[config.mk]
export PLATFORM = asap7
export DESIGN_NAME = serial_port_fifo
export DESIGN_NICKNAME = d
export VERILOG_FILES = /design/src/rtl/serial_port_fifo.sv
export SDC_FILE = /design/constraint.sdc
export NUM_CORES = 1
export LEC_CHECK = 0
export BUFFER_PORTS_ARGS = -buffer_cell BUFx4_ASAP7_75t_R
export CAP_MARGIN = 20
export CELL_PAD_IN_SITES_DETAIL_PLACEMENT = 1
export CELL_PAD_IN_SITES_GLOBAL_PLACEMENT = 2
export CORE_ASPECT_RATIO = 0.5
export CORE_MARGIN = 1.2
export CORE_UTILIZATION = 39
export CORNER = WC
export DETAILED_ROUTE_END_ITERATION = 12
export HOLD_SLACK_MARGIN = 5.0
export PLACE_DENSITY = 0.82
export SLEW_MARGIN = 20
export SYNTH_ARGS = -nofsm -noshare
export SYNTH_HDL_FRONTEND = slang
export SYNTH_HIERARCHICAL = 1
export SYNTH_MINIMUM_KEEP_SIZE = 0
export SYNTH_SLANG_ARGS = --single-unit
[constraint.sdc]
# times in ps, capacitances in fF
create_clock -name clk -period 723 [get_ports clk]
set_clock_uncertainty 5 [all_clocks]
set_input_delay 216.9 -clock clk [delete_from_list [all_inputs] [get_ports clk]]
set_output_delay 216.9 -clock clk [all_outputs]
set_load 5 [all_outputs]
[src/rtl/serial_port_fifo.sv]
// serial_port_fifo: buffered 8N1 UART with TX/RX FIFOs, sticky error flags and RX threshold interrupt.
module sp_fifo #(
  parameter int AW = 4
) (
  input  logic        clk,
  input  logic        rst,
  input  logic        push_i,
  input  logic        pop_i,
  input  logic [7:0]  din_i,
  output logic [7:0]  dout_o,
  output logic [AW:0] count_o,
  output logic        full_o,
  output logic        empty_o
);
  logic [7:0]  mem_q [2**AW];
  logic [AW:0] wp_q, rp_q;
  logic        do_push, do_pop;
  assign full_o  = (wp_q[AW] != rp_q[AW]) && (wp_q[AW-1:0] == rp_q[AW-1:0]);
  assign empty_o = wp_q == rp_q;
  assign do_push = push_i && !full_o;
  assign do_pop  = pop_i && !empty_o;
  assign count_o = wp_q - rp_q;
  assign dout_o  = mem_q[rp_q[AW-1:0]];
  always_ff @(posedge clk or posedge rst)
    if (rst) begin
      wp_q <= '0;
      rp_q <= '0;
    end else begin
      if (do_push) wp_q <= wp_q + (AW+1)'(1);
      if (do_pop)  rp_q <= rp_q + (AW+1)'(1);
    end
  always_ff @(posedge clk)
    if (do_push) mem_q[wp_q[AW-1:0]] <= din_i;
endmodule

module serial_port_fifo #(
  parameter int CLK_FREQ      = 50000000,
  parameter int BAUD          = 115200,
  parameter int TX_DEPTH_LOG2 = 4,
  parameter int RX_DEPTH_LOG2 = 4,
  parameter int RX_THRESHOLD  = 1
) (
  input  logic                   clk,
  input  logic                   rst,
  input  logic [7:0]             wr_data,
  input  logic                   wr_en,
  output logic                   wr_full,
  output logic [TX_DEPTH_LOG2:0] tx_count,
  output logic [7:0]             rd_data,
  output logic                   rd_valid,
  input  logic                   rd_ack,
  output logic [RX_DEPTH_LOG2:0] rx_count,
  output logic                   overrun,
  output logic                   frame_err,
  output logic                   int_req,
  input  logic                   int_ack,
  output logic                   com_TxD,
  input  logic                   com_RxD
);
  localparam int DIV = (CLK_FREQ + BAUD / 2) / BAUD;
  localparam int CW  = $clog2(DIV);
  typedef enum logic [1:0] {IDLE, START, DATA, STOP} state_t;
  state_t         tx_st_q, tx_st_d, rx_st_q, rx_st_d;
  logic [CW-1:0]  tx_cnt_q, tx_cnt_d, rx_cnt_q, rx_cnt_d;
  logic [2:0]     tx_bit_q, tx_bit_d, rx_bit_q, rx_bit_d;
  logic [7:0]     tx_sh_q, tx_sh_d, rx_sh_q, rx_sh_d, tx_head;
  logic           txd_q, txd_d, meta_q, s_q, arm_q, arm_d;
  logic           ovr_q, ovr_d, fe_q, fe_d;
  logic           tx_pop, tx_empty, tx_done, rx_done, rx_push, rx_full, rx_empty, fe_set;
  sp_fifo #(.AW(TX_DEPTH_LOG2)) u_txf (
    .clk(clk), .rst(rst), .push_i(wr_en), .pop_i(tx_pop), .din_i(wr_data),
    .dout_o(tx_head), .count_o(tx_count), .full_o(wr_full), .empty_o(tx_empty)
  );
  sp_fifo #(.AW(RX_DEPTH_LOG2)) u_rxf (
    .clk(clk), .rst(rst), .push_i(rx_push), .pop_i(rd_ack), .din_i(rx_sh_q),
    .dout_o(rd_data), .count_o(rx_count), .full_o(rx_full), .empty_o(rx_empty)
  );
  assign tx_done   = tx_cnt_q == '0;
  assign rx_done   = rx_cnt_q == '0;
  assign com_TxD   = txd_q;
  assign rd_valid  = !rx_empty;
  assign overrun   = ovr_q;
  assign frame_err = fe_q;
  assign int_req   = (rx_count >= (RX_DEPTH_LOG2+1)'(RX_THRESHOLD)) | ovr_q | fe_q;
  always_comb begin
    tx_st_d  = tx_st_q;
    tx_cnt_d = (tx_st_q == IDLE || tx_done) ? CW'(DIV - 1) : tx_cnt_q - CW'(1);
    tx_bit_d = tx_bit_q;
    tx_sh_d  = tx_sh_q;
    tx_pop   = 1'b0;
    case (tx_st_q)
      IDLE:  if (!tx_empty) begin
        tx_pop  = 1'b1;
        tx_sh_d = tx_head;
        tx_st_d = START;
      end
      START: if (tx_done) begin
        tx_bit_d = '0;
        tx_st_d  = DATA;
      end
      DATA:  if (tx_done) begin
        tx_sh_d  = tx_sh_q >> 1;
        tx_bit_d = tx_bit_q + 3'd1;
        tx_st_d  = tx_bit_q == 3'd7 ? STOP : DATA;
      end
      STOP:  if (tx_done) begin
        tx_pop  = !tx_empty;
        tx_sh_d = tx_empty ? tx_sh_q : tx_head;
        tx_st_d = tx_empty ? IDLE : START;
      end
    endcase
    // line is registered from the current state, so it trails the FSM by one cycle
    txd_d = tx_st_q == START ? 1'b0 : tx_st_q == DATA ? tx_sh_q[0] : 1'b1;
  end
  always_comb begin
    rx_st_d  = rx_st_q;
    rx_cnt_d = rx_done ? CW'(DIV - 1) : rx_cnt_q - CW'(1);
    rx_bit_d = rx_bit_q;
    rx_sh_d  = rx_sh_q;
    arm_d    = arm_q;
    rx_push  = 1'b0;
    fe_set   = 1'b0;
    case (rx_st_q)
      IDLE:  if (!arm_q) arm_d = s_q;
             else if (!s_q) begin
               rx_st_d  = START;
               rx_cnt_d = CW'(DIV / 2);
             end
      START: if (rx_done) begin
        rx_bit_d = '0;
        rx_st_d  = s_q ? IDLE : DATA;
      end
      DATA:  if (rx_done) begin
        rx_sh_d  = {s_q, rx_sh_q[7:1]};
        rx_bit_d = rx_bit_q + 3'd1;
        rx_st_d  = rx_bit_q == 3'd7 ? STOP : DATA;
      end
      STOP:  if (rx_done) begin
        rx_push = s_q;
        fe_set  = !s_q;
        arm_d   = s_q;
        rx_st_d = IDLE;
      end
    endcase
    ovr_d = (rx_push & rx_full) | (ovr_q & ~int_ack);
    fe_d  = fe_set | (fe_q & ~int_ack);
  end
  always_ff @(posedge clk or posedge rst)
    if (rst) begin
      tx_st_q  <= IDLE;
      tx_cnt_q <= '0;
      tx_bit_q <= '0;
      tx_sh_q  <= '0;
      txd_q    <= 1'b1;
      rx_st_q  <= IDLE;
      rx_cnt_q <= '0;
      rx_bit_q <= '0;
      rx_sh_q  <= '0;
      meta_q   <= 1'b1;
      s_q      <= 1'b1;
      arm_q    <= 1'b1;
      ovr_q    <= 1'b0;
      fe_q     <= 1'b0;
    end else begin
      tx_st_q  <= tx_st_d;
      tx_cnt_q <= tx_cnt_d;
      tx_bit_q <= tx_bit_d;
      tx_sh_q  <= tx_sh_d;
      txd_q    <= txd_d;
      rx_st_q  <= rx_st_d;
      rx_cnt_q <= rx_cnt_d;
      rx_bit_q <= rx_bit_d;
      rx_sh_q  <= rx_sh_d;
      meta_q   <= com_RxD;
      s_q      <= meta_q;
      arm_q    <= arm_d;
      ovr_q    <= ovr_d;
      fe_q     <= fe_d;
    end
endmodule
==> results of run 1 <==
[layout make-up]
class                   instances  share of cell area
well taps                     161              0.0188
multi-input cells            1150               0.459
repair buffers                111              0.0450
clock buffers                  24              0.0251
flip-flops and latches        326               0.405
clock inverters                 6             0.00303
tie cells                      70              0.0123
inverters                     174              0.0320
[metal layers]
layer | wire length, um | global-route usage | up-vias
M7 | 0 | 0 | -
M6 | 0 | 0 | 0
M5 | 82 | 0.00926 | 0
M4 | 211 | 0.0110 | 58
M3 | 2560 | 0.175 | 453
M2 | 2250 | 0.198 | 8950
M1 | - | - | 6032
[layout by cell type, fill, tap and decap left out, types with 21 or more instances in the layout]
cell,count
BUFx4,32
INVx1,166
DFFASRHQNx1,70
OA21x2,118
OA211x2,65
AND3x1,130
AO32x1,35
XNOR2x2,26
NAND2x1,250
AND2x2,23
OAI21x1,24
BUFx2,47
DFFHQNx1,256
OR4x1,21
TIEHIx1,70
NOR2x1,107
OR3x1,24
AO21x1,207
[path summary, 6_finish.rpt]
| check | startpoint | cells after the start | slack, ps | endpoint |
|---|---|---|---|---|
| setup / recovery | u_rxf/rp_q[0]$_DFFE_PP0P_ | 9 | -140 | int_req |
| hold / removal | meta_q$_DFF_PP1_ | 1 | 61 | s_q$_DFF_PP1_ |
| setup reg to reg | u_rxf/rp_q[0]$_DFFE_PP0P_ | 10 | 41 | u_rxf/mem_q[11][7]$_DFFE_PP_ |
| hold reg to reg | meta_q$_DFF_PP1_ | 1 | 61 | s_q$_DFF_PP1_ |
| max in group asynchronous | rst | 4 | 476 | arm_q$_DFFE_PP1P_ |
| min in group asynchronous | rst | 2 | 104 | com_TxD$_DFF_PP1_ |
[cell families after synthesis]
logic type	Yosys count	synth area share
AOI/OAI and AO/OA	483	0.207
xor gates and xnor gates	47	0.0320
adders and majority gates	8	0.00566
buffers and inverters	312	0.0902
DFF	326	0.427
other	3	0.000553
and+or+nand+nor	612	0.238
[metrics by stage]
stage	TNS, ps	cell area (um2)
after floorplan	-68.5	240
after global placement	-17.6	239
after detailed placement	-21.1	239
after CTS	-1231	249
after global routing	-1708	250
final	-1355	250
[power by group through the flow]
stage	clock (W)	combinational, W	sequential (W)
4_1_cts	0.000298	0.000602	0.000645
3_5_place_dp	0	0.000576	0.000660
5_1_grt	0.000310	0.000638	0.000650
3_3_place_gp	0	0.000572	0.000659
2_1_floorplan	0	0.000495	0.000648
6_report	0.000294	0.000610	0.000644
[cells in the mapped netlist, types with 21 or more instances]
| master | number |
|---|---|
| AND3x1 | 130 |
| AO32x1 | 35 |
| NAND2x1 | 250 |
| DFFHQNx1 | 256 |
| AND2x2 | 26 |
| BUFx6f | 26 |
| OAI21x1 | 24 |
| BUFx3 | 26 |
| XNOR2x2 | 26 |
| OR4x1 | 21 |
| BUFx2 | 79 |
| OA211x2 | 65 |
| DFFASRHQNx1 | 70 |
| OR3x1 | 24 |
| OA21x2 | 118 |
| AO21x1 | 207 |
| INVx1 | 170 |
| NOR2x1 | 108 |
[flip-flops by register name, summed over array words and instances (netlist names)]
register,count
u_rxf/mem_q,128
tx_cnt_q,9
com_TxD,1
u_txf/wp_q,5
rx_bit_q,3
rx_cnt_q,9
s_q,1
tx_bit_q,3
u_rxf/rp_q,5
u_rxf/wp_q,5
rx_sh_q,8
meta_q,1
tx_st_q,2
frame_err,1
overrun,1
tx_sh_q,8
arm_q,1
u_txf/mem_q,128
u_txf/rp_q,5
rx_st_q,2
[repair_timing]
| item | in CTS | in global routing |
|---|---|---|
| gates cloned | 1 | 1 |
| gates resized for setup | 36 | 8 |
| setup endpoints to repair | 18 | 17 |
| hold buffers | 0 | 0 |
| setup buffers | 11 | 5 |
| pin swaps | 7 | 6 |
==> out/results.txt, run 1 <==
non-filler cells, final: 2022
pwr dens: 6190 nW/um2
worst slack, placed: -21.1 ps
TritonCTS clock tree: built
Final Slew Violations: 0
largest net degree at the start of global routing: 60
number of vias per cell: 7.66
starting density of the core: 0.394
total CTS buffers: 18
Slew HR: 0.280
sequential cell area: 101 um2
synth unique cells: 44
die area: 739 um2
CP cell instances: INVx6, AND2x4, FAx1, MAJx2, MAJx2, XNOR2x2, OR4x1, OR4x1, BUFx6f
Yosys reg bits: 326
final hold slack: 61.4 ps
Total GRT Usage: 0.0818
syn_area_per_cell: 0.132 um2
first-pass GRT wire length: 7790 um
worst min-delay path class: reg2reg
dpl cells: 1970
IO Pins: 38
NetSw: 0.000509 W
hpwl dp: 3320 um
P_int: 0.00104 W
worst skew pair latency: 131 ps
DIE WIDTH: 37.3 um
CTS Buffer Depth: 3
Routed WL per cell: 2.52 um
vias in the first global route: 14324
Worst-path clk slew: 26 ps
DRT Pass-1 Iters: 4
CP Max Fanout: 2
post-synth top area cell: DFFHQNx1
sw frac: 0.329
clock period minus worst slack: 863 ps
P&R area growth vs syn: 5.38%
gr ovfl total: 0
failing checks: negative setup slack
biggest cell delay along the critical path: 112 ps
# DRC: 0
RSZ-0062 raised after global routing: true
Worst Path Required: 501 ps
Max Clk Rate: 1160 MHz
Final #Nets: 1869
crit path DAT: 641 ps
Crit Path Category: reg2out
Clock Power Share: 0.190
Finish-stage setup viols: 13
status: complete, but fails checks
top cell type's share of synthesized area: 0.315
Starting DRT DRC Count: 326
sequential share of power: 0.416
main flop type after synthesis: DFFHQNx1
CP max stage cell: DFFASRHQNx1
Total Routed Length: 5100 um
Clock Tree Root: BUFx8
Post-Syn Area: 237 um2
Syn Inst Count: 1791
Core Region: 602 um2
multi-input logic area: 115 um2
fin worst setup slack: -140 ps
row count: 64
# H-tree levels: 1
# Max-Cap Violations: 0
Async SR Flop Fraction: 0.215
Combinational Power Share: 0.394
Vias: 15493
Final Cycle Share: 1.19
clk sink count: 326
Ys Warns: 34
Final Util: 0.415
final hold vios: 0
# port buffers: 37
top cells by area, synth: DFFHQNx1 31%, DFFASRHQNx1 11%, NAND2x1 9.2%, AO21x1 7.6%, OA21x2 5.1%
Die H: 19.8 um
crit end category: output port
sequential-to-total area share from yosys stat: 0.427
layout cell share with drive strength beyond 1: 0.236
Power, Total: 0.00155 W
routability cong.: 0.554
Leak Pwr: 2930 nW
worst path bufs/invs: 2
Antenna Nets Post-Route: 0
Fill cells: 3628
Antenna Cells: 0
Critical Path Start Type: register
CP top delay family: simple AND/OR/NAND/NOR gates
worst IR drop on VDD: 2630 uV
measured slew at the worst slew-check pin: 231 ps
Note: power is estimated with default switching activity, not from simulation.
==> run 2: changes to the inputs <==
--- a/config.mk
+++ b/config.mk
@@ -15,7 +15,7 @@
 export CORNER = WC
 export DETAILED_ROUTE_END_ITERATION = 12
 export HOLD_SLACK_MARGIN = 5.0
-export PLACE_DENSITY = 0.82
+export PLACE_DENSITY = 0.88
 export SLEW_MARGIN = 20
 export SYNTH_ARGS = -nofsm -noshare
 export SYNTH_HDL_FRONTEND = slang
==> run 2 against run 1 <==
The run still ends with negative setup slack unresolved. Sequential power barely moved. Global-route usage fell by 0.12 points. Register-to-register slack improved by 20 ps. Routed wire length fell by 1.4%. Critical path type unchanged. Largest power group unchanged. Worst setup slack got worse by 5.7 ps. Die area did not move. Power fell by 1.0%. First-iteration DRC count fell by 0.31%. Sequential cell count did not move. Largest cell class unchanged.
==> out/results.txt, run 2 (synthesized netlist as in run 1, its figures left out) <==
status: complete, but fails checks
failing checks: negative setup slack
final hold slack: 62.6 ps
Antenna Cells: 0
# DRC: 0
Finish-stage setup viols: 13
routability cong.: 0.552
M3 routed WL: 2550 um
sw frac: 0.330
CP Max Fanout: 2
Final Cycle Share: 1.20
# port buffers: 37
Final #Nets: 1853
Slew HR: 0.277
total CTS buffers: 18
CP max stage cell: DFFASRHQNx1
vias in the first global route: 14472
Clock Power Share: 0.193
Worst-path clk slew: 26 ps
biggest cell delay along the critical path: 112 ps
largest net degree at the start of global routing: 77
Worst R2R Start: u_rxf/rp_q[0]$_DFFE_PP0P_
P&R area growth vs syn: 4.67%
Fill cells: 3605
die area: 739 um2
Total Routed Length: 5030 um
clock period minus worst slack: 869 ps
final hold vios: 0
Final Slew Violations: 0
Starting DRT DRC Count: 325
IO Pins: 38
Worst setup startpoint: u_rxf/rp_q[0]$_DFFE_PP0P_
pwr dens: 6170 nW/um2
Die H: 19.8 um
M2 Wirelength: 2120 um
Crit Path Category: reg2out
worst path bufs/invs: 2
crit path DAT: 647 ps
Leak Pwr: 2910 nW
Combinational Power Share: 0.385
CP top delay family: simple AND/OR/NAND/NOR gates
Clock Tree Root: BUFx8
TritonCTS clock tree: built
gr ovfl total: 0
sequential cell area: 101 um2
# H-tree levels: 1
Vias: 15603
crit end category: output port
DR WL M4: 279 um
NetSw: 0.000505 W
Worst R2R Path Depth: 9
starting density of the core: 0.394
most common cell after layout, fill and taps aside: DFFHQNx1
sequential share of power: 0.422
clk sink count: 326
CP cell instances: INVx6, AND2x4, FAx1, MAJx2, MAJx2, XNOR2x2, OR4x1, OR4x1, BUFx6f
Power, Total: 0.00153 W
DR top layer: M5
number of vias per cell: 7.77
Routed WL per cell: 2.51 um
layout cell share with drive strength beyond 1: 0.230
DIE WIDTH: 37.3 um
Placed Area: 239 um2
fin worst setup slack: -146 ps
first-pass GRT wire length: 7720 um
worst IR drop on VDD: 2500 uV
P_int: 0.00102 W
final non-filler cell area: 248 um2
# Max-Cap Violations: 0
Max Clk Rate: 1150 MHz
row count: 64
worst min-delay path class: reg2reg
Worst path depth: 9
Critical Path Start Type: register
worst r2r dst: u_rxf/mem_q[0][1]$_DFFE_PP_
Worst Path Required: 501 ps
hpwl dp: 3290 um
RSZ-0062 raised after global routing: true
measured slew at the worst slew-check pin: 231 ps
DRT Pass-1 Iters: 5
Core Region: 602 um2
most frequent cells in the layout: 256 x DFFHQNx1, 250 x NAND2x1, 207 x AO21x1
Total GRT Usage: 0.0805
Antenna Nets Post-Route: 0
crit path to: int_req
multi-input logic area: 115 um2
worst skew pair latency: 127 ps
Worst R2R Setup Slack: 61 ps
CTS Buffer Depth: 3
## run 2: changes by cell type in the layout (fill, tap and decap cells not counted), moves of 2 or more
cell,delta
BUFx2,-6
BUFx4f,-2
INVx5,-3
INVx3,+5
BUFx3,-3
BUFx6f,-3
## run 2: power groups by stage
stage | sequential [W] | combinational [W] | clock, W
5_1_grt | 0.000653 | 0.000616 | 0.000310
3_5_place_dp | 0.000662 | 0.000573 | 0
2_1_floorplan | 0.000648 | 0.000495 | 0
6_report | 0.000647 | 0.000589 | 0.000296
4_1_cts | 0.000647 | 0.000585 | 0.000298
3_3_place_gp | 0.000661 | 0.000567 | 0
## run 2: area by class of cell
type / instances / share of cell area
tap: 161 / 0.0189
inverter: 174 / 0.0322
tie: 70 / 0.0123
timing repair buffer: 95 / 0.0385
multi-input combinational: 1150 / 0.462
clock inverter: 8 / 0.00329
clock buffer: 24 / 0.0257
sequential: 326 / 0.408
## run 2: per-layer routing
layer  vias to the layer above  global-route usage
M7                           -                   0
M6                           0                   0
M5                           0             0.00986
M4                          66              0.0104
M3                         559               0.176
M2                        8975               0.191
M1                        6003                   -
## run 2: worst min-delay path by stage
stage	slack, ps	end	from	cells after the start
after floorplan	62	s_q$_DFF_PP1_	meta_q$_DFF_PP1_	1
after global placement	64	s_q$_DFF_PP1_	meta_q$_DFF_PP1_	1
after detailed placement	64	s_q$_DFF_PP1_	meta_q$_DFF_PP1_	1
after CTS	64	s_q$_DFF_PP1_	meta_q$_DFF_PP1_	1
after global routing	68	s_q$_DFF_PP1_	meta_q$_DFF_PP1_	1
final	63	s_q$_DFF_PP1_	meta_q$_DFF_PP1_	1
## run 2: timing repair
action                                  in CTS  in global routing
endpoints found under the setup margin      58                 17
endpoints found under the hold margin        0                  0
pin swaps                                    6                 10
hold buffers                                 0                  0
setup buffers                                6                  1
gates resized for setup                     18                 10
## run 2: stage by stage
step                 util  setup slack (ps)  setup TNS (ps)  instances
CTS                 0.410              -150           -1335       2003
global route        0.412              -161           -1657       2008
detailed placement  0.397             -34.3            -376       1965
finish              0.412              -146           -1372       2008
global placement    0.397             -35.5            -237       1963
floorplan               -             -68.5           -68.5       1858
